Note: the PDK is modified. The flow below ran on IHP SG13G2 with a modified .lib file, in which the cells' delays, pin capacitances and power were randomly rescaled. The results are therefore not those of the original IHP SG13G2. The other PDK files (.lef, .gds, wire RC) are unchanged.

===== config.mk =====
export PLATFORM = ihp-sg13g2
export DESIGN_NAME = mem_stage
export DESIGN_NICKNAME = d
export VERILOG_FILES = /design/src/rtl/mem_pkg.sv /design/src/rtl/mem_timeout_ctr.sv /design/src/rtl/mem_stage.sv
export SDC_FILE = /design/constraint.sdc
export NUM_CORES = 1
export LEC_CHECK = 0
export ABC_CLOCK_PERIOD_IN_PS = 1400
export CAP_MARGIN = 20
export CORE_UTILIZATION = 67
export DETAILED_ROUTE_END_ITERATION = 12
export DONT_BUFFER_PORTS = 1
export GPL_ROUTABILITY_DRIVEN = 1
export LIB_FILES = /design/modified/sg13g2_stdcell_typ_1p20V_25C.lib
export PLACE_DENSITY = 0.88
export RECOVER_POWER = 100
export SYNTH_ARGS = -nofsm -noshare
export SYNTH_HDL_FRONTEND = slang
export SYNTH_HIERARCHICAL = 1
export SYNTH_SLANG_ARGS = --single-unit

===== constraint.sdc =====
create_clock -name clk -period 1.4 [get_ports clk]
set_clock_uncertainty 0.05 [all_clocks]
set_input_delay 0.21 -clock clk [delete_from_list [all_inputs] [get_ports clk]]
set_output_delay 0.21 -clock clk [all_outputs]
set_load 0.1 [all_outputs]

===== src/rtl/mem_pkg.sv =====
// Shared types and field indices for the MEM stage.
// Holds the access FSM state enum and the m_MEM / wb_MEM bit positions.
package mem_pkg;

   typedef enum logic {
      IDLE = 1'b0,
      BUSY = 1'b1
   } mem_state_e;

   // m_MEM fields
   localparam int BRANCH     = 2;
   localparam int MEM_READ   = 1;
   localparam int MEM_WRITE  = 0;

   // wb_MEM fields
   localparam int REG_WRITE  = 1;
   localparam int MEM_TO_REG = 0;

endpackage


===== src/rtl/mem_timeout_ctr.sv =====
// Wait counter for an outstanding data-memory access (MEM_TIMEOUT_EN only).
// Ports: clk, rst_n, start (entering BUSY), busy, ack -> abort_raw.
module mem_timeout_ctr
   import mem_pkg::*;
#(
   parameter int TIMEOUT_CYC = 255
) (
   input  logic clk,
   input  logic rst_n,
   input  logic start,
   input  logic busy,
   input  logic ack,
   output logic abort_raw
);

   localparam int W = (TIMEOUT_CYC < 1) ? 1 : $clog2(TIMEOUT_CYC + 1);
   localparam logic [W-1:0] LIMIT = W'(TIMEOUT_CYC);

   logic [W-1:0] cnt;

   always_ff @(posedge clk or negedge rst_n) begin
      if (!rst_n) begin
         cnt <= '0;
      end else if (start) begin
         cnt <= '0;
      end else if (busy && !ack && cnt != LIMIT) begin
         cnt <= cnt + 1'b1;
      end
   end

   assign abort_raw = busy && (cnt == LIMIT);

endmodule


===== src/rtl/mem_stage.sv =====
// MEM pipeline stage: req/ack data-memory access, stall, MEM/WB register.
// Ports: EX/MEM inputs, dmem_* port, stall, pcsrc, *_WB outputs,
// mem_err (only when MEM_TIMEOUT_EN is defined). TIMEOUT_CYC sizes the abort.
module mem_stage
   import mem_pkg::*;
#(
   parameter int TIMEOUT_CYC = 255
) (
   input  logic        clk,
   input  logic        rst_n,
   input  logic [31:0] res,
   input  logic [31:0] write_data_ex,
   input  logic [4:0]  write_register,
   input  logic        zero,
   input  logic [2:0]  m_MEM,
   input  logic [1:0]  wb_MEM,
   output logic        dmem_req,
   output logic        dmem_we,
   output logic [31:0] dmem_addr,
   output logic [31:0] dmem_wdata,
   input  logic        dmem_ack,
   input  logic [31:0] dmem_rdata,
   output logic        stall,
   output logic        pcsrc,
   output logic [1:0]  wb_WB,
   output logic [31:0] read_data,
   output logic [31:0] alu_res_WB,
`ifdef MEM_TIMEOUT_EN
   output logic [4:0]  write_register_WB,
   output logic        mem_err
`else
   output logic [4:0]  write_register_WB
`endif
);

   mem_state_e state, state_nxt;

   logic        access;
   logic        req_c, we_c;
   logic [31:0] addr_c, wdata_c;
   logic        cap_we;
   logic [31:0] cap_addr, cap_wdata;
   logic        go_busy;
   logic        abort;
   logic        done_rd;

   assign access = m_MEM[MEM_READ] | m_MEM[MEM_WRITE];
   assign pcsrc  = m_MEM[BRANCH] & zero;

   assign go_busy = (state == IDLE) && access && !dmem_ack;

`ifdef MEM_TIMEOUT_EN
   logic abort_raw;

   mem_timeout_ctr #(
      .TIMEOUT_CYC(TIMEOUT_CYC)
   ) u_ctr (
      .clk      (clk),
      .rst_n    (rst_n),
      .start    (go_busy),
      .busy     (state == BUSY),
      .ack      (dmem_ack),
      .abort_raw(abort_raw)
   );

   // a late ack beats the timeout
   assign abort = abort_raw & ~dmem_ack;

   always_ff @(posedge clk or negedge rst_n) begin
      if (!rst_n) begin
         mem_err <= 1'b0;
      end else if (abort) begin
         mem_err <= 1'b1;
      end
   end
`else
   assign abort = 1'b0;
`endif

   always_ff @(posedge clk or negedge rst_n) begin
      if (!rst_n) begin
         state <= IDLE;
      end else begin
         state <= state_nxt;
      end
   end

   always_comb begin
      state_nxt = state;
      req_c     = 1'b0;
      we_c      = 1'b0;
      addr_c    = '0;
      wdata_c   = '0;
      unique case (state)
         IDLE: begin
            if (access) begin
               req_c   = 1'b1;
               // both bits set counts as a write
               we_c    = m_MEM[MEM_WRITE];
               addr_c  = {res[31:2], 2'b00};
               wdata_c = write_data_ex;
               if (!dmem_ack) state_nxt = BUSY;
            end
         end
         BUSY: begin
            if (dmem_ack || abort) state_nxt = IDLE;
            if (!abort) begin
               req_c   = 1'b1;
               we_c    = cap_we;
               addr_c  = cap_addr;
               wdata_c = cap_wdata;
            end
         end
         default: state_nxt = IDLE;
      endcase
   end

   // reset kills the request at once, even with an access on the inputs
   assign dmem_req   = rst_n & req_c;
   assign dmem_we    = rst_n & we_c;
   assign dmem_addr  = rst_n ? addr_c  : '0;
   assign dmem_wdata = rst_n ? wdata_c : '0;

   assign stall   = dmem_req & ~dmem_ack & ~abort;
   assign done_rd = dmem_req & dmem_ack & ~dmem_we;

   always_ff @(posedge clk or negedge rst_n) begin
      if (!rst_n) begin
         cap_we    <= 1'b0;
         cap_addr  <= '0;
         cap_wdata <= '0;
      end else if (go_busy) begin
         cap_we    <= m_MEM[MEM_WRITE];
         cap_addr  <= {res[31:2], 2'b00};
         cap_wdata <= write_data_ex;
      end
   end

   always_ff @(posedge clk or negedge rst_n) begin
      if (!rst_n) begin
         wb_WB             <= '0;
         read_data         <= '0;
         alu_res_WB        <= '0;
         write_register_WB <= '0;
      end else if (stall) begin
         // bubble: WB must not write the register twice
         wb_WB <= 2'b00;
      end else begin
         wb_WB             <= abort ? 2'b00 : wb_MEM;
         read_data         <= done_rd ? dmem_rdata : 32'h0;
         alu_res_WB        <= res;
         write_register_WB <= write_register;
      end
   end

endmodule


===== ihp-sg13g2_excerpts/config.mk =====
# Some lines of ihp-sg13g2/config.mk
# A value set with ?= is a default, which the design's own settings replace.
export DONT_USE_CELLS += \
sg13g2_lgcp_1 \
sg13g2_sighold \
sg13g2_slgcp_1 \
sg13g2_dfrbp_2
export IO_PLACER_V ?= Metal2
export IO_PLACER_H ?= Metal3
export MIN_ROUTING_LAYER    ?= Metal2
export MAX_ROUTING_LAYER    ?= Metal5

===== ihp-sg13g2_excerpts/tech.lef =====
# Some lines of ihp-sg13g2/lef/sg13g2_tech.lef
LAYER Metal2
  TYPE ROUTING ;
  DIRECTION VERTICAL ;
  PITCH 0.48 ;
  WIDTH 0.20 ;
END Metal2
LAYER Metal3
  TYPE ROUTING ;
  DIRECTION HORIZONTAL ;
  PITCH 0.42 ;
  WIDTH 0.20 ;
END Metal3
LAYER Metal4
  TYPE ROUTING ;
  DIRECTION VERTICAL ;
  PITCH 0.48 ;
  WIDTH 0.20 ;
END Metal4
LAYER Metal5
  TYPE ROUTING ;
  DIRECTION HORIZONTAL ;
  PITCH 0.42 ;
  WIDTH 0.20 ;
END Metal5
# Some lines of ihp-sg13g2/lef/sg13g2_stdcell.lef
SITE CoreSite
  CLASS CORE ;
  SIZE 0.48 BY 3.78 ;
END CoreSite

===== ihp-sg13g2_excerpts/setRC.tcl =====
# Some lines of ihp-sg13g2/setRC.tcl
# Resistance in kohm and capacitance in pF, per um of wire. Final timing uses extracted values instead.
set_layer_rc -layer Metal2 -resistance 2.53519E-03 -capacitance 1.69121E-04
set_layer_rc -layer Metal3 -resistance 1.54329E-03 -capacitance 1.82832E-04
set_layer_rc -layer Metal4 -resistance 6.31424E-04 -capacitance 1.66454E-04
set_layer_rc -layer Metal5 -resistance 6.84051E-04 -capacitance 8.57431E-05
set_wire_rc -signal -resistance 2.07259E-03 -capacitance 1.73072E-04
set_wire_rc -clock -resistance 2.48603E-03 -capacitance 1.44812E-04

===== ihp-sg13g2_excerpts/modified/cells.lib =====
/* modified .lib: these are not the original PDK's values */
/* An excerpt, not the whole library; the values are the modified ones that the flow read. Cells:
   for some kinds of gate, the type with the most instances after synthesis of run 1. Some cells of
   the worst setup path after synthesis of run 1 are included. Delay tables are given for some arcs
   of that path, cut to the rows and columns near its slews and loads. The other tables are samples,
   cut to their first index points. Other cells, attributes and tables are omitted. */
/* /design/modified/sg13g2_stdcell_typ_1p20V_25C.lib (modified) */
library (sg13g2_stdcell_typ_1p20V_25C) {
  delay_model : table_lookup;
  capacitive_load_unit (1,pf);
  leakage_power_unit : "1pW";
  time_unit : "1ns";
  voltage_unit : "1V";
  nom_voltage : 1.2;
  power_lut_template (POWER_7x7ds1) {
    variable_1 : input_transition_time;
    variable_2 : total_output_net_capacitance;
  }
  lu_table_template (TIMING_DELAY_7x7ds1) {
    variable_1 : input_net_transition;
    variable_2 : total_output_net_capacitance;
  }
  power_lut_template (passive_POWER_7x1ds1) {
    variable_1 : input_transition_time;
  }
  cell (sg13g2_a21oi_1) {
    area : 9.072;
    cell_leakage_power : 143.096;
    pin (Y) {
      direction : "output";
      function : "!((A1*A2)+B1)";
      timing () {
        related_pin : "A2";
        timing_sense : negative_unate;
        timing_type : combinational;
        cell_rise (TIMING_DELAY_7x7ds1) {
          index_1 ("0.0186, 0.0966, 0.174");
          index_2 ("0.0648, 0.108");
          values ( \
            "0.298347, 0.47309", \
            "0.32164, 0.496656", \
            "0.341855, 0.516899" \
          );
        }
      }
    }
    pin (A1) {
      direction : "input";
      capacitance : 0.0039181;
      rise_capacitance : 0.0038817;
      fall_capacitance : 0.0039545;
    }
    pin (A2) {
      direction : "input";
      capacitance : 0.00396434;
      rise_capacitance : 0.00402457;
      fall_capacitance : 0.00390411;
    }
    pin (B1) {
      direction : "input";
      capacitance : 0.00374178;
      rise_capacitance : 0.00383344;
      fall_capacitance : 0.00365013;
    }
  }
  cell (sg13g2_and2_1) {
    area : 9.072;
    cell_leakage_power : 148.619;
    pin (X) {
      direction : "output";
      function : "(A*B)";
      timing () {
        related_pin : "A";
        timing_sense : positive_unate;
        timing_type : combinational;
        cell_rise (TIMING_DELAY_7x7ds1) {
          index_1 ("0.0186, 0.0966, 0.174");
          index_2 ("0.001, 0.0234");
          values ( \
            "0.051712, 0.105364", \
            "0.07682, 0.131231", \
            "0.0932966, 0.148352" \
          );
        }
      }
    }
    pin (A) {
      direction : "input";
      capacitance : 0.00239001;
      rise_capacitance : 0.00239171;
      fall_capacitance : 0.0023883;
    }
    pin (B) {
      direction : "input";
      capacitance : 0.00238395;
      rise_capacitance : 0.00243413;
      fall_capacitance : 0.00233378;
    }
  }
  cell (sg13g2_buf_2) {
    area : 9.072;
    cell_leakage_power : 132.528;
    pin (X) {
      direction : "output";
      function : "A";
      timing () {
        related_pin : "A";
        timing_sense : positive_unate;
        timing_type : combinational;
        cell_rise (TIMING_DELAY_7x7ds1) {
          index_1 ("0.0186, 0.0966, 0.174");
          index_2 ("0.001, 0.0468");
          values ( \
            "0.0560683, 0.126202", \
            "0.0935084, 0.164723", \
            "0.117733, 0.190429" \
          );
        }
      }
    }
    pin (A) {
      direction : "input";
      capacitance : 0.00361458;
      rise_capacitance : 0.00367494;
      fall_capacitance : 0.00355422;
    }
  }
  cell (sg13g2_buf_4) {
    area : 14.5152;
    pin (X) {
      direction : "output";
      function : "A";
      timing () {
        related_pin : "A";
        timing_sense : positive_unate;
        timing_type : combinational;
        cell_rise (TIMING_DELAY_7x7ds1) {
          index_1 ("0.0186, 0.0966, 0.174");
          index_2 ("0.001, 0.0936, 0.156");
          values ( \
            "0.0708627, 0.146472, 0.190494", \
            "0.112562, 0.189354, 0.233147", \
            "0.142069, 0.221334, 0.264958" \
          );
        }
      }
    }
    pin (A) {
      direction : "input";
      capacitance : 0.00510897;
      rise_capacitance : 0.0053257;
      fall_capacitance : 0.00489225;
    }
  }
  cell (sg13g2_dfrbpq_1) {
    area : 48.9888;
    cell_leakage_power : 571.778;
    pin (Q) {
      direction : "output";
      function : "IQ";
      timing () {
        related_pin : "CLK";
        timing_sense : non_unate;
        timing_type : rising_edge;
        cell_rise (TIMING_DELAY_7x7ds1) {
          index_1 ("0.0186, 0.0966");
          index_2 ("0.001, 0.0234, 0.039");
          values ( \
            "0.0984766, 0.13958, 0.166869", \
            "0.122146, 0.163612, 0.190974" \
          );
        }
      }
    }
    pin (CLK) {
      direction : "input";
      capacitance : 0.0034344;
      rise_capacitance : 0.00368199;
      fall_capacitance : 0.00314555;
      internal_power () {
        rise_power (passive_POWER_7x1ds1) {
          index_1 ("0.0186, 0.0966, 0.174");
          values ( \
            "0.0104945, 0.0101275, 0.0101526" \
          );
        }
      }
    }
    pin (D) {
      direction : "input";
      capacitance : 0.00176033;
      rise_capacitance : 0.00174782;
      fall_capacitance : 0.00177285;
    }
    pin (RESET_B) {
      direction : "input";
      capacitance : 0.00630746;
      rise_capacitance : 0.00631977;
      fall_capacitance : 0.00629719;
    }
    ff (IQ,IQN) {
      clear : "RESET_B'";
      clocked_on : "CLK";
      next_state : "D";
    }
  }
  cell (sg13g2_inv_1) {
    area : 5.4432;
    cell_leakage_power : 76.8639;
    pin (Y) {
      direction : "output";
      function : "!(A)";
      timing () {
        related_pin : "A";
        timing_sense : negative_unate;
        timing_type : combinational;
        cell_rise (TIMING_DELAY_7x7ds1) {
          index_1 ("0.0186, 0.0966");
          index_2 ("0.001, 0.0234");
          values ( \
            "0.0201534, 0.083199", \
            "0.0390367, 0.124831" \
          );
        }
      }
    }
    pin (A) {
      direction : "input";
      capacitance : 0.00378503;
      rise_capacitance : 0.00385334;
      fall_capacitance : 0.00371674;
    }
  }
  cell (sg13g2_mux2_1) {
    area : 18.144;
    cell_leakage_power : 302.997;
    pin (X) {
      direction : "output";
      function : "(!S*A0)+(S*A1)";
      timing () {
        related_pin : "A0";
        timing_sense : positive_unate;
        timing_type : combinational;
        cell_rise (TIMING_DELAY_7x7ds1) {
          index_1 ("0.0186, 0.0966");
          index_2 ("0.001, 0.0234");
          values ( \
            "0.0451022, 0.0854183", \
            "0.0653764, 0.105882" \
          );
        }
      }
      internal_power () {
        related_pin : "S";
        rise_power (POWER_7x7ds1) {
          index_1 ("0.0186, 0.0966, 0.174");
          index_2 ("0.001, 0.0234");
          values ( \
            "0.0117998, 0.0122946", \
            "0.0116811, 0.0121507", \
            "0.0116405, 0.0120181" \
          );
        }
      }
    }
    pin (A0) {
      direction : "input";
      capacitance : 0.00289177;
      rise_capacitance : 0.00293593;
      fall_capacitance : 0.0028476;
    }
    pin (A1) {
      direction : "input";
      capacitance : 0.00299999;
      rise_capacitance : 0.00304398;
      fall_capacitance : 0.00295601;
    }
    pin (S) {
      direction : "input";
      capacitance : 0.00525232;
      rise_capacitance : 0.00530045;
      fall_capacitance : 0.00520419;
    }
  }
  cell (sg13g2_nand2_1) {
    area : 7.2576;
    cell_leakage_power : 72.3086;
    pin (Y) {
      direction : "output";
      function : "!(A*B)";
      internal_power () {
        related_pin : "B";
        rise_power (POWER_7x7ds1) {
          index_1 ("0.0186, 0.0966, 0.174");
          index_2 ("0.001, 0.0234");
          values ( \
            "0.0015537, 0.00167122", \
            "0.00143219, 0.00156279", \
            "0.00152486, 0.00151367" \
          );
        }
      }
    }
    pin (A) {
      direction : "input";
      capacitance : 0.00401144;
      rise_capacitance : 0.00406942;
      fall_capacitance : 0.00395347;
    }
    pin (B) {
      direction : "input";
      capacitance : 0.00413959;
      rise_capacitance : 0.00430348;
      fall_capacitance : 0.00397568;
    }
  }
  cell (sg13g2_nand3b_1) {
    area : 12.7008;
    pin (Y) {
      direction : "output";
      function : "!(!A_N*B*C)";
      timing () {
        related_pin : "C";
        timing_sense : negative_unate;
        timing_type : combinational;
        cell_fall (TIMING_DELAY_7x7ds1) {
          index_1 ("0.0966, 0.174");
          index_2 ("0.001, 0.0234");
          values ( \
            "0.0843695, 0.224681", \
            "0.100911, 0.250498" \
          );
        }
      }
    }
    pin (A_N) {
      direction : "input";
      capacitance : 0.00308936;
      rise_capacitance : 0.003131;
      fall_capacitance : 0.0030477;
    }
    pin (B) {
      direction : "input";
      capacitance : 0.0041326;
      rise_capacitance : 0.00427952;
      fall_capacitance : 0.00398566;
    }
    pin (C) {
      direction : "input";
      capacitance : 0.00415588;
      rise_capacitance : 0.0043245;
      fall_capacitance : 0.00398726;
    }
  }
  cell (sg13g2_nor2b_1) {
    area : 9.072;
    cell_leakage_power : 122.443;
    pin (Y) {
      direction : "output";
      function : "!(A+!B_N)";
      timing () {
        related_pin : "A";
        timing_sense : negative_unate;
        timing_type : combinational;
        cell_rise (TIMING_DELAY_7x7ds1) {
          index_1 ("0.0186, 0.0966");
          index_2 ("0.001, 0.0234");
          values ( \
            "0.0310834, 0.147917", \
            "0.0512636, 0.178957" \
          );
        }
      }
    }
    pin (A) {
      direction : "input";
      capacitance : 0.00271884;
      rise_capacitance : 0.00278756;
      fall_capacitance : 0.00265011;
    }
    pin (B_N) {
      direction : "input";
      capacitance : 0.00210731;
      rise_capacitance : 0.0021354;
      fall_capacitance : 0.00207924;
    }
  }
  cell (sg13g2_o21ai_1) {
    area : 9.072;
    cell_leakage_power : 81.0496;
    pin (Y) {
      direction : "output";
      function : "!((A1+A2)*B1)";
      timing () {
        related_pin : "A1";
        timing_sense : negative_unate;
        timing_type : combinational;
        cell_rise (TIMING_DELAY_7x7ds1) {
          index_1 ("0.0186, 0.0966");
          index_2 ("0.001, 0.0234");
          values ( \
            "0.0534732, 0.178902", \
            "0.0762786, 0.204826" \
          );
        }
      }
    }
    pin (A1) {
      direction : "input";
      capacitance : 0.00364127;
      rise_capacitance : 0.00374131;
      fall_capacitance : 0.00354123;
    }
    pin (A2) {
      direction : "input";
      capacitance : 0.00360785;
      rise_capacitance : 0.00380974;
      fall_capacitance : 0.00340595;
    }
    pin (B1) {
      direction : "input";
      capacitance : 0.0034664;
      rise_capacitance : 0.00356359;
      fall_capacitance : 0.00336921;
    }
  }
  cell (sg13g2_or2_1) {
    area : 9.072;
    pin (X) {
      direction : "output";
      function : "(A+B)";
      timing () {
        related_pin : "A";
        timing_sense : positive_unate;
        timing_type : combinational;
        cell_rise (TIMING_DELAY_7x7ds1) {
          index_1 ("0.0186, 0.0966, 0.174");
          index_2 ("0.001, 0.0234");
          values ( \
            "0.0400204, 0.0868621", \
            "0.0664066, 0.11362", \
            "0.0834229, 0.131253" \
          );
        }
      }
    }
    pin (A) {
      direction : "input";
      capacitance : 0.00286375;
      rise_capacitance : 0.00285279;
      fall_capacitance : 0.0028747;
    }
    pin (B) {
      direction : "input";
      capacitance : 0.00266466;
      rise_capacitance : 0.00272479;
      fall_capacitance : 0.00260451;
    }
  }
  cell (sg13g2_or3_1) {
    area : 12.7008;
    cell_leakage_power : 145.088;
    pin (X) {
      direction : "output";
      function : "(A+B+C)";
    }
    pin (A) {
      direction : "input";
      capacitance : 0.00300931;
      rise_capacitance : 0.00302158;
      fall_capacitance : 0.00299705;
    }
    pin (B) {
      direction : "input";
      capacitance : 0.00293205;
      rise_capacitance : 0.00297468;
      fall_capacitance : 0.00288942;
    }
    pin (C) {
      direction : "input";
      capacitance : 0.00278757;
      rise_capacitance : 0.00289929;
      fall_capacitance : 0.00267586;
    }
  }
  cell (sg13g2_tielo) {
    area : 7.2576;
    cell_leakage_power : 63.6328;
    pin (L_LO) {
      direction : "output";
      function : "0";
    }
  }
}

(results with the modified .lib)
The excerpt's cells in the synthesized netlist of run 1
{"lib_cell": "dfrbpq_1", "n": 135, "total_area_um2": 6613.5}
{"lib_cell": "mux2_1", "n": 100, "total_area_um2": 1814.4}
{"lib_cell": "nand2_1", "n": 95, "total_area_um2": 689.5}
{"lib_cell": "a21oi_1", "n": 63, "total_area_um2": 571.5}
{"lib_cell": "nand3b_1", "n": 62, "total_area_um2": 787.4}
{"lib_cell": "o21ai_1", "n": 32, "total_area_um2": 290.3}
{"lib_cell": "buf_2", "n": 21, "total_area_um2": 190.5}
{"lib_cell": "buf_4", "n": 14, "total_area_um2": 203.2}
{"lib_cell": "and2_1", "n": 4, "total_area_um2": 36.3}
{"lib_cell": "nor2b_1", "n": 3, "total_area_um2": 27.2}
{"lib_cell": "inv_1", "n": 2, "total_area_um2": 10.9}
{"lib_cell": "or3_1", "n": 1, "total_area_um2": 12.7}
{"lib_cell": "or2_1", "n": 1, "total_area_um2": 9.1}
{"lib_cell": "tielo", "n": 1, "total_area_um2": 7.3}
{"lib_cell": "other types (9)", "n": 60, "total_area_um2": 698.5}
{"lib_cell": "total", "n": 594, "total_area_um2": 11962.3}

Cell delays on the worst setup path before layout of run 1
OpenSTA, ideal clock, no wires.
{"block": "synth_launch", "kind": "input -> output", "input_arrival_ns": 0.2100}
{"lib_cell": "or2_1", "pins": "A to X", "edge_in_out": "rise to rise", "input_slew_ns": 0.0000, "fanout": 1, "load_cap_pF": 0.0053, "arc_delay_ns": 0.0428}
{"lib_cell": "buf_4", "pins": "A to X", "edge_in_out": "rise to rise", "input_slew_ns": 0.0227, "fanout": 8, "load_cap_pF": 0.0356, "arc_delay_ns": 0.1014}
{"lib_cell": "buf_2", "pins": "A to X", "edge_in_out": "rise to rise", "input_slew_ns": 0.0521, "fanout": 10, "load_cap_pF": 0.0432, "arc_delay_ns": 0.1373}
{"lib_cell": "nand3b_1", "pins": "C to Y", "edge_in_out": "rise to fall", "input_slew_ns": 0.0975, "fanout": 1, "load_cap_pF": 0.0039, "arc_delay_ns": 0.1028}
{"lib_cell": "a21oi_1", "pins": "A2 to Y", "edge_in_out": "fall to rise", "input_slew_ns": 0.0638, "fanout": 1, "load_cap_pF": 0.1000, "arc_delay_ns": 0.4544}
{"block": "synth_capture", "arrival_ns": 1.0485, "t_required_ns": 1.1400, "setup_slack_ns": 0.0915}

(results with the modified .lib)
==> flow_summary.toml, run 1 <==
[run_status]
status = "stopped before the end"
failed_stage = "global routing (5_1_grt)"
error = "[ERROR DPL-0033] detailed placement checks failed during check placement."

[floorplan]
ios = 249
initial_utilization = 0.7000
rows = 34
floorplan.die.width_um = 168.6
die_height_um = 168.6

[cts]
cts.sink_count = 135
htreeDepth = 5
root_buffer = "buf_4"
clock_path_buffers = 3
cts_buffers = 49

[place]
buffer_ports.inserted = 0
placed_instance_area_sq_um = 13560
gpl.final_weighted_congestion = 0.5743
dp.cells = 693
place.detailed.hpwl_um = 20570

[synthesis]
synth.yosys.warnings = 3
synthesis.area_per_instance_sq_um = 20.14
synthCells = 594
ys_types = 23
synth_seq_cells = 135
ys_seq_area_frac = 0.5529
synth.cell_area_sq_um = 11960

[global_route]
grt_start_max_net_pins = 140
grt_antenna_before_repair = 1

[timing]
worst_path_end_type = "top-level output"
worst_endpoint_after_global_route_timing_repair = "dmem_addr[13]"
## stage by stage
step / worst slack [ps] / setup TNS [ps]
after floorplan: 91.46 / 0
after detailed placement: 39.79 / 0
after global placement: 178.3 / 0
after CTS: -109.7 / -3754
## synth_stat cells (all sizes together)
library cell / instances / area (sq um)
nor3: 1 / 16.33
dfrbpq: 135 / 6613
nor2b: 4 / 39.92
nor2: 2 / 14.52
a22oi: 1 / 10.85
buf: 57 / 738.5
nand3: 32 / 290.3
nand2: 95 / 689.5
a21oi: 63 / 571.5
or2: 1 / 9.072
mux2: 100 / 1814
nand3b: 62 / 787.4
inv: 2 / 10.89
tielo: 1 / 7.258
and2: 4 / 36.29
o21ai: 32 / 290.3
nand2b: 1 / 9.072
or3: 1 / 12.70
## repair_timing
item	in CTS
gates resized for setup	91
endpoints found under the setup margin	64
setup buffers	2
pin swaps	49
hold endpoints to repair	270
hold buffers	107
## logic make-up after synthesis
logic type / after synthesis / synth area share
muxes: 100 / 0.1517
and+or+nand+nor: 203 / 0.1593
buffers and inverters: 59 / 0.06264
AOI/OAI and AO/OA: 96 / 0.07295
DFF: 135 / 0.5529
other: 1 / 0.0006067
==> run 2: changes to the inputs <==
--- a/config.mk
+++ b/config.mk
@@ -7,12 +7,12 @@
 export LEC_CHECK = 0
 export ABC_CLOCK_PERIOD_IN_PS = 1400
 export CAP_MARGIN = 20
-export CORE_UTILIZATION = 67
+export CORE_UTILIZATION = 40
 export DETAILED_ROUTE_END_ITERATION = 12
 export DONT_BUFFER_PORTS = 1
 export GPL_ROUTABILITY_DRIVEN = 1
 export LIB_FILES = /design/modified/sg13g2_stdcell_typ_1p20V_25C.lib
-export PLACE_DENSITY = 0.88
+export PLACE_DENSITY_LB_ADDON = 0.15
 export RECOVER_POWER = 100
 export SYNTH_ARGS = -nofsm -noshare
 export SYNTH_HDL_FRONTEND = slang
(results with the modified .lib)
==> run 2 against run 1 <==
The flow now finishes, with violations (hold timing, fanout limit, setup timing). Synthesized cell count unchanged. Synthesized area unchanged.
==> flow_summary.toml, run 2 <==
[global_route]
overall_overflow_remaining_after_global_route = 0
grt_antenna_before_repair = 0
grt_util_all_layers = 0.08890
wire_length_of_the_first_global_routing_pass_um = 43080
grt_start_max_net_pins = 140
via_count_of_the_first_global_routing_pass = 5573

[synthesis]
synth.top_cells.by_count = "dfrbpq_1 (135), mux2_1 (100), nand2_1 (95)"
synth-main-ff-cell = "dfrbpq_1"
ys_seq_area_frac = 0.5529
synthMostInstantiatedCell = "dfrbpq_1"
synth.yosys.warnings = 3
synth.area.top_cells = "dfrbpq_1 (55%), mux2_1 (15%), nand3b_1 (6.6%), nand2_1 (5.8%), a21oi_1 (4.8%)"
synthesis.area_per_instance_sq_um = 20.14
synthCells = 594
synth_seq_cells = 135
synthDominantCellAreaShare = 0.5529
synth.cell_area_sq_um = 11960
ys_types = 23
synth_top_area_cell = "dfrbpq_1"

[setup_path]
crit-reg2reg-capture = "cap_addr[23]"
timing.critical_path.cells = "buf_16 -> buf_8 -> buf_8 -> nand3b_1 -> a21oi_2 -> buf_8"
timing.critical_path.slowest_cell_delay_ps = 150
timing.critical_path.from_type = "flop"
ff2ff_path_depth = 6
critical_path_peak_fanout = 8
timing.critical_path.required_ps = 1140
worst_path_max_delay_cell = "nand3b_1"
crit_path_frequent_cell = "buf_8"
criticalPathCategory = "reg -> out"
timing.critical_path.arrival_ps = 1200
rrSetupSlack_ps = 230
end_kind = "primary output"
rr_startpoint = "state"

[route]
drtPass1Iterations = 4
metal2_routed_length_um = 15900
vias = 5391
drt-vias-per-instance = 6.276
postRouteWirelength_um = 29880
length_of_routed_metal4_wiring_um = 431
metal3WireLength_um = 13550
wire_per_inst_um = 34.78
remaining_drc_errors = 0
top_signal_layer_used = "Metal4"
drt_iter0_markers = 269
postRouteAntennaNets = 0

[final_layout]
layout.cells.most_common_list = "dfrbpq_1 (134), buf_8 (112), dlygate4sd3_1 (109)"
sequential_cell_area_sq_um = 6615
numnets_final = 964
mostFrequentLayoutCell = "dfrbpq_1"
multi_input_comb_area_sq_um = 4875
diodes = 0
areaGrowthSynthToFinish_pct = 46.70
layout.filler_cells = 1385
final_design_area_no_fill_sq_um = 17550
fraction_of_layout_instances_using_a_drive_strength_above_1 = 0.2666
largest_registers = "alu_res_WB x32, cap_wdata x32, read_data x32"

[run_status]
status = "finished, violations left"
violations_in_the_final_reports = "hold timing, fanout limit, setup timing"

[cts]
cts_buffers = 49
cts.sink_count = 135
tritoncts_clock_tree = "done"
htreeDepth = 5
cts.clk_slew.worst_paths_ps = 30
clkLatencyLatePin_ps = 420
root_buffer = "buf_8"
clock_path_buffers = 3

[floorplan]
rows = 45
initial_utilization = 0.4081
die_height_um = 207.9
design.die.area_sq_um = 43240
tapcell.inserted = 0
floorplan.die.width_um = 207.9
floorplan.core_area_sq_um = 29310
ios = 249

[power_and_ir_drop]
power.ir.vdd_worst_v = 0.01052
p_per_area_nw_per_um2 = 838.1
static-leakage-power_nw = 971.0

[timing]
setup_viol = 36
worstMarginPinSlew_ps = 681.7
rsz0062_at_grt = "true"
clock.fmax_mhz = 682.9
setup_total_negative_slack_ps = -796.8
hold-worst-slack_ps = -137.2
number_of_max_fanout_violations_in_the_final_report = 3
final-hold-violation-count = 82
slew-limit-headroom = 0.7281
layout_min_cycle_time_ps = 1464
report.final.slew_viol_count = 0
min_period_over_period = 1.046
final.setup.worst_slack_ps = -64.28

[place]
gpl.final_weighted_congestion = 0.5757
buffer_ports.inserted = 0
dpl_worst_slack_ps = 45.31
placed_instance_area_sq_um = 13610
place.detailed.hpwl_um = 20820

[flow_run]
maxCapViolations = 0

[worst_hold_path]
holdCritPathClass = "in -> async"
-- run 2: cell counts after synthesis --
Identical to the previous run, type by type.
-- run 2: worst max path at each step --
stage                   from        endpoint  slack [ps]  depth (start not counted)
floorplan           m_MEM[0]  dmem_wdata[10]          90                          5
global placement       rst_n   dmem_addr[28]         120                          5
detailed placement     rst_n   dmem_addr[27]          50                          5
CTS                    state   dmem_wdata[6]         -60                          6
global route           state  dmem_wdata[27]        -140                          6
finish                 state  dmem_wdata[27]         -60                          6
-- run 2: stage by stage --
step	util	total power, mW	std cells	hold WS [ps]
floorplan	-	7.376	595	132.0
global placement	0.4640	8.019	685	137.5
detailed placement	0.4643	8.041	686	137.9
CTS	0.5868	14.67	849	-107.2
global route	0.5987	15.09	859	12.20
finish	0.5987	14.71	859	-137.2
-- run 2: what timing repair did --
item	in CTS	in global routing
setup endpoints to repair	58	65
hold buffers	105	6
resized for setup	48	42
pin swaps	35	21
setup buffers	2	4
hold endpoints to repair	222	54
-- run 2: logic make-up (layout without fill, tap and decap cells) --
| kind of cell | Yosys count | count (layout) | share of synthesized area |
|---|---|---|---|
| compound gates | 96 | 96 | 0.07295 |
| buf+inv | 59 | 323 | 0.06264 |
| flops | 135 | 135 | 0.5529 |
| mux | 100 | 100 | 0.1517 |
| other cells | 1 | 2 | 0.0006067 |
| simple gates | 203 | 203 | 0.1593 |
-- run 2: routing by layer --
layer   up-vias  global-route usage
Metal4        0           0.0009249
Metal1     2712                   -
Metal3       86              0.1452
Metal2     2593              0.2165
Metal5        -                   0
-- run 2: critical path: cells and delay by family (launching register included) --
family,cells,cell delay (ps)
flops,1,140
compound gates,1,100
buf+inv,4,390
simple gates,1,150
-- run 2: final cells by class --
type,count,share of cell area
Sequential cell,135,0.3770
Multi-Input combinational cell,399,0.2778
Timing Repair Buffer,265,0.2543
Clock buffer,56,0.08933
Tie cell,2,0.0008271
Inverter,2,0.0007237
-- run 2: where the power goes --
group          switching [mW]  internal (mW)  total [mW]
Sequential              0.646           5.44        6.09
Clock                    1.71           4.55        6.26
Combinational            1.15           1.20        2.36
Power figures use the tool's default switching activity.
==> run 3: changes to the inputs <==
--- a/config.mk
+++ b/config.mk
@@ -7,6 +7,8 @@
 export LEC_CHECK = 0
 export ABC_CLOCK_PERIOD_IN_PS = 1400
 export CAP_MARGIN = 20
+export CELL_PAD_IN_SITES_DETAIL_PLACEMENT = 1
+export CELL_PAD_IN_SITES_GLOBAL_PLACEMENT = 1
 export CORE_UTILIZATION = 40
 export DETAILED_ROUTE_END_ITERATION = 12
 export DONT_BUFFER_PORTS = 1
@@ -14,6 +16,7 @@
 export LIB_FILES = /design/modified/sg13g2_stdcell_typ_1p20V_25C.lib
 export PLACE_DENSITY_LB_ADDON = 0.15
 export RECOVER_POWER = 100
+export SLEW_MARGIN = 10
 export SYNTH_ARGS = -nofsm -noshare
 export SYNTH_HDL_FRONTEND = slang
 export SYNTH_HIERARCHICAL = 1
==> constraint.sdc (replaced) <==
create_clock -name clk -period 1.4 [get_ports clk]
set_clock_uncertainty 0.05 [all_clocks]
set_input_delay 0.14 -clock clk [delete_from_list [all_inputs] [get_ports clk]]
set_output_delay 0.14 -clock clk [all_outputs]
set_load 0.1 [all_outputs]
(results with the modified .lib)
==> run 3 against run 2 <==
The run ends with hold timing, fanout limit unresolved. Non-clock buffer count rose by 1. Die area is the same. Power hardly changed. Clock power up 1%. Sequential power about the same. Largest power group unchanged. Largest cell class unchanged. Critical path depth stayed put. Clock-buffer cell count stayed put.
==> flow_summary.toml, run 3 (synthesis results as in run 2) <==
[run_status]
status = "finished, violations left"
violations_in_the_final_reports = "hold timing, fanout limit"

[final_layout]
numnets_final = 965
layout.cells.most_common_list = "dfrbpq_1 (134), dlygate4sd3_1 (108), buf_8 (105)"
sequential_cell_area_sq_um = 6615
layout.filler_cells = 1687
diodes = 0
largest_registers = "alu_res_WB x32, cap_wdata x32, read_data x32"
final_design_area_no_fill_sq_um = 17310
mostFrequentLayoutCell = "dfrbpq_1"
areaGrowthSynthToFinish_pct = 44.68
layout.cells.non_filler = 860
fraction_of_layout_instances_using_a_drive_strength_above_1 = 0.2535
final_design_utilization = 0.5905
multi_input_comb_area_sq_um = 4844

[global_route]
overall_overflow_remaining_after_global_route = 0
grt_start_max_net_pins = 140
grt_antenna_before_repair = 0
via_count_of_the_first_global_routing_pass = 6040
wire_length_of_the_first_global_routing_pass_um = 48480
grt_util_all_layers = 0.1008

[setup_path]
timing.critical_path.cells = "buf_8 -> buf_8 -> buf_16 -> nand3b_1 -> a21oi_2 -> buf_8"
timing.critical_path.arrival_ps = 1190
timing.critical_path.from_type = "flop"
cp.buffers_inverters = 4
end_kind = "primary output"
criticalPathCategory = "reg -> out"
timing.critical_path.required_ps = 1210
worst_path_depth = 6
ff2ff_path_depth = 5
crit_path_frequent_cell = "buf_8"
critical_path_peak_fanout = 8
timing.critical_path.slowest_cell_delay_ps = 150
worst_path_max_delay_cell = "dfrbpq_2"
cp_top_family = "buffers and inverters"

[cts]
clock_path_buffers = 3
tritoncts_clock_tree = "done"
cts.clk_slew.worst_paths_ps = 30
htreeDepth = 5
clkLatencyLatePin_ps = 420
root_buffer = "buf_8"
cts.sink_count = 135
cts_buffers = 49

[floorplan]
floorplan.core_area_sq_um = 29310
initial_utilization = 0.4081
die_height_um = 207.9
tapcell.inserted = 0
floorplan.die.width_um = 207.9
rows = 45
design.die.area_sq_um = 43240
ios = 249

[flow_run]
maxCapViolations = 0

[timing]
final-hold-violation-count = 113
clock.fmax_mhz = 725.1
number_of_max_fanout_violations_in_the_final_report = 2
setup_viol = 0
hold-worst-slack_ps = -221.2
slew-limit-headroom = 0.7136
report.final.slew_viol_count = 0
final.setup.worst_slack_ps = 20.93
worstMarginPinSlew_ps = 718.0
setup_total_negative_slack_ps = 0
layout_min_cycle_time_ps = 1379
rsz0062_at_grt = "true"
min_period_over_period = 0.9851

[power_and_ir_drop]
p_total_mw = 14.72
power.ir.vdd_worst_v = 0.006915
p_per_area_nw_per_um2 = 850.4
static-leakage-power_nw = 892.5

[route]
drtPass1Iterations = 4
wire_per_inst_um = 38.63
postRouteAntennaNets = 0
remaining_drc_errors = 0
drt-vias-per-instance = 6.420
postRouteWirelength_um = 33230
vias = 5521
drt_iter0_markers = 290

[place]
placed_instance_area_sq_um = 13550
dpl_worst_slack_ps = 160.1
dp.cells = 695
gpl.final_weighted_congestion = 0.5788
buffer_ports.inserted = 0
place.detailed.hpwl_um = 22180

[worst_hold_path]
holdCritPathClass = "in -> async"
[run 3: power by group]
| group | internal (mW) | switching, mW |
|---|---|---|
| registers | 5.44 | 0.644 |
| logic | 1.16 | 1.15 |
| clock network | 4.55 | 1.77 |
[run 3: layout make-up]
type / count / area share
repair buffers: 266 / 0.2458
inverters: 2 / 0.0006290
tie cells: 2 / 0.0008387
flip-flops and latches: 135 / 0.3822
clock buffers: 56 / 0.09058
multi-input cells: 399 / 0.2799
[run 3: path summary, 6_finish.rpt]
kind	start	end	slack (ps)
worst max-delay path	state	dmem_addr[15]	20
worst min-delay path	rst_n	alu_res_WB[25]	-220
worst max register to register	state	read_data[19]	270
worst min register to register	cap_addr[26]	cap_addr[26]	140
max in group asynchronous	rst_n	read_data[29]	580
min in group clk	rst_n	alu_res_WB[22]	10
[run 3: worst reg2reg max path: cells and delay by family (launching register included)]
kind	cells	stage delay (ps)
AND/OR/NAND/NOR	1	70
AO/OA/AOI/OAI	2	390
buffers and inverters	2	390
flip-flops	1	160
[run 3: metal layers]
| metal | routed length, um | vias up | GRT usage |
|---|---|---|---|
| Metal4 | 594 | 0 | 0.0009249 |
| Metal3 | 14850 | 83 | 0.1583 |
| Metal5 | 0 | - | 0 |
| Metal1 | - | 2715 | - |
| Metal2 | 17780 | 2723 | 0.2539 |
[run 3: what timing repair did]
| item | in CTS | in global routing |
|---|---|---|
| hold buffers | 107 | 1 |
| pin swaps | 5 | 21 |
| endpoints found under the hold margin | 270 | 22 |
| gates cloned | 0 | 0 |
| setup buffers | 2 | 0 |
| endpoints found under the setup margin | 61 | 61 |
| gates resized for setup | 39 | 48 |
==> run 4: changes to the inputs <==
--- a/config.mk
+++ b/config.mk
@@ -5,7 +5,7 @@
 export SDC_FILE = /design/constraint.sdc
 export NUM_CORES = 1
 export LEC_CHECK = 0
-export ABC_CLOCK_PERIOD_IN_PS = 1400
+export ABC_CLOCK_PERIOD_IN_PS = 1280
 export CAP_MARGIN = 20
 export CELL_PAD_IN_SITES_DETAIL_PLACEMENT = 1
 export CELL_PAD_IN_SITES_GLOBAL_PLACEMENT = 1
==> constraint.sdc (replaced) <==
create_clock -name clk -period 1.28 [get_ports clk]
set_clock_uncertainty 0.05 [all_clocks]
set_input_delay 0.128 -clock clk [delete_from_list [all_inputs] [get_ports clk]]
set_output_delay 0.128 -clock clk [all_outputs]
set_load 0.1 [all_outputs]
(results with the modified .lib)
==> run 4 against run 3 <==
The flow finishes with violations (hold timing, fanout limit, setup timing). Global-route usage is 0.42 points higher. Final cell count increased by 1.6%. Utilization increased by 2.3 points. Non-clock buffer count grew 14. Critical path depth up 1. Via count is 0.43% higher. Sequential share of layout area decreased by 1.4 points. Flip-flop and latch count unchanged. Worst setup slack worse by 130 ps. Power increased by 11%.
==> flow_summary.toml, run 4 (synthesis results as in run 2) <==
[run_status]
status = "finished, violations left"
violations_in_the_final_reports = "hold timing, fanout limit, setup timing"

[setup_path]
rrSetupSlack_ps = -80
setup.worst_path.end = "dmem_addr[20]"
criticalPathCategory = "reg -> out"
critical_path.startpoint = "state"
timing.critical_path.required_ps = 1100
critical_path_peak_fanout = 8
timing.critical_path.arrival_ps = 1210
crit-reg2reg-capture = "cap_wdata[16]"
rr_startpoint = "state"
ff2ff_path_depth = 7
end_kind = "primary output"
timing.critical_path.from_type = "flop"

[cts]
cts_buffers = 49
htreeDepth = 5
root_buffer = "buf_8"
clock_path_buffers = 3
cts.sink_count = 135
tritoncts_clock_tree = "done"
cts.hold.buffers_added = 109
cts.clk_slew.worst_paths_ps = 30
clkLatencyLatePin_ps = 420

[global_route]
grt_antenna_before_repair = 0
grt_start_max_net_pins = 140
wire_length_of_the_first_global_routing_pass_um = 50460
overall_overflow_remaining_after_global_route = 0
grt_util_all_layers = 0.1050
via_count_of_the_first_global_routing_pass = 6190

[floorplan]
die_height_um = 207.9
ios = 249
floorplan.core_area_sq_um = 29310
initial_utilization = 0.4081
design.die.area_sq_um = 43240
rows = 45
tapcell.inserted = 0
floorplan.die.width_um = 207.9

[timing]
hold-worst-slack_ps = -272.5
setup_viol = 89
min_period_over_period = 1.082
worstMarginPinSlew_ps = 336.9
report.final.slew_viol_count = 0
layout_min_cycle_time_ps = 1385
clock.fmax_mhz = 722.1
rsz0062_at_grt = "true"
final.setup.worst_slack_ps = -104.8
number_of_max_fanout_violations_in_the_final_report = 1
final-hold-violation-count = 137
slew-limit-headroom = 0.8656

[route]
drt_iter0_markers = 295
metal3WireLength_um = 14820
drt-vias-per-instance = 6.344
length_of_routed_metal4_wiring_um = 457
wire_per_inst_um = 39.02
drtPass1Iterations = 4
vias = 5545
metal2_routed_length_um = 18820
postRouteWirelength_um = 34100
postRouteAntennaNets = 0
remaining_drc_errors = 0

[power_and_ir_drop]
power.ir.vdd_worst_v = 0.01081
static-leakage-power_nw = 853.8
p_total_mw = 16.27
p_per_area_nw_per_um2 = 904.9

[final_layout]
largest_registers = "alu_res_WB x32, cap_wdata x32, read_data x32"
areaGrowthSynthToFinish_pct = 50.30
layout.cells.most_common_list = "dfrbpq_1 (134), buf_8 (117), dlygate4sd3_1 (109)"
mostFrequentLayoutCell = "dfrbpq_1"
final_design_utilization = 0.6134
numnets_final = 979
layout.cells.non_filler = 874
fraction_of_layout_instances_using_a_drive_strength_above_1 = 0.2723
diodes = 0

[place]
place.detailed.hpwl_um = 21900
buffer_ports.inserted = 0
gpl.final_weighted_congestion = 0.5811
dp.cells = 696
dpl_worst_slack_ps = 53.59

[worst_hold_path]
holdCritPathClass = "in -> async"

[flow_run]
maxCapViolations = 0
[run 4: critical path, stage by stage, from the launching register on]
cell	delay [ps]
dfrbpq_2	130
buf_8	90
buf_16	80
buf_16	70
buf_16	70
nand3b_1	130
a21oi_2	80
buf_8	120
[run 4: worst min path at each step]
stage | start | end | depth (start not counted)
final | rst_n | alu_res_WB[20] | 0
after global routing | rst_n | alu_res_WB[20] | 0
after CTS | rst_n | alu_res_WB[20] | 0
after detailed placement | dmem_ack | state | 1
after global placement | dmem_ack | state | 1
after floorplan | dmem_ack | state | 1
[run 4: power by group]
group	internal (mW)	switching, mW
logic	1.40	1.30
clock network	4.98	1.93
registers	5.95	0.711
[run 4: layout make-up]
class	instances	area [sq um]
fillers	1649	11330
flip-flops and latches	135	6615
multi-input cells	399	4926
repair buffers	280	4844
clock buffers	56	1568
tie cells	2	14.52
inverters	2	10.89
[run 4: routing by layer]
metal,global-route usage,vias up,share of wire
Metal4,0.001233,0,0.013
Metal1,-,2746,-
Metal3,0.1635,69,0.43
Metal2,0.2657,2730,0.55
Metal5,0,-,0
[run 4: through the flow]
stage	TNS, ps	instance area, sq um
6_report	-4601	17980
5_1_grt	-13340	17980
4_1_cts	-4798	17980
3_5_place_dp	0	13790
3_3_place_gp	0	13780
2_1_floorplan	0	11970
[run 4: timing repair]
| action | 4_1_cts | 5_1_grt |
|---|---|---|
| endpoints found under the setup margin | 63 | 72 |
| pin swaps | 61 | 7 |
| endpoints found under the hold margin | 270 | 103 |
| setup buffers | 12 | 1 |
| gates resized for setup | 104 | 23 |
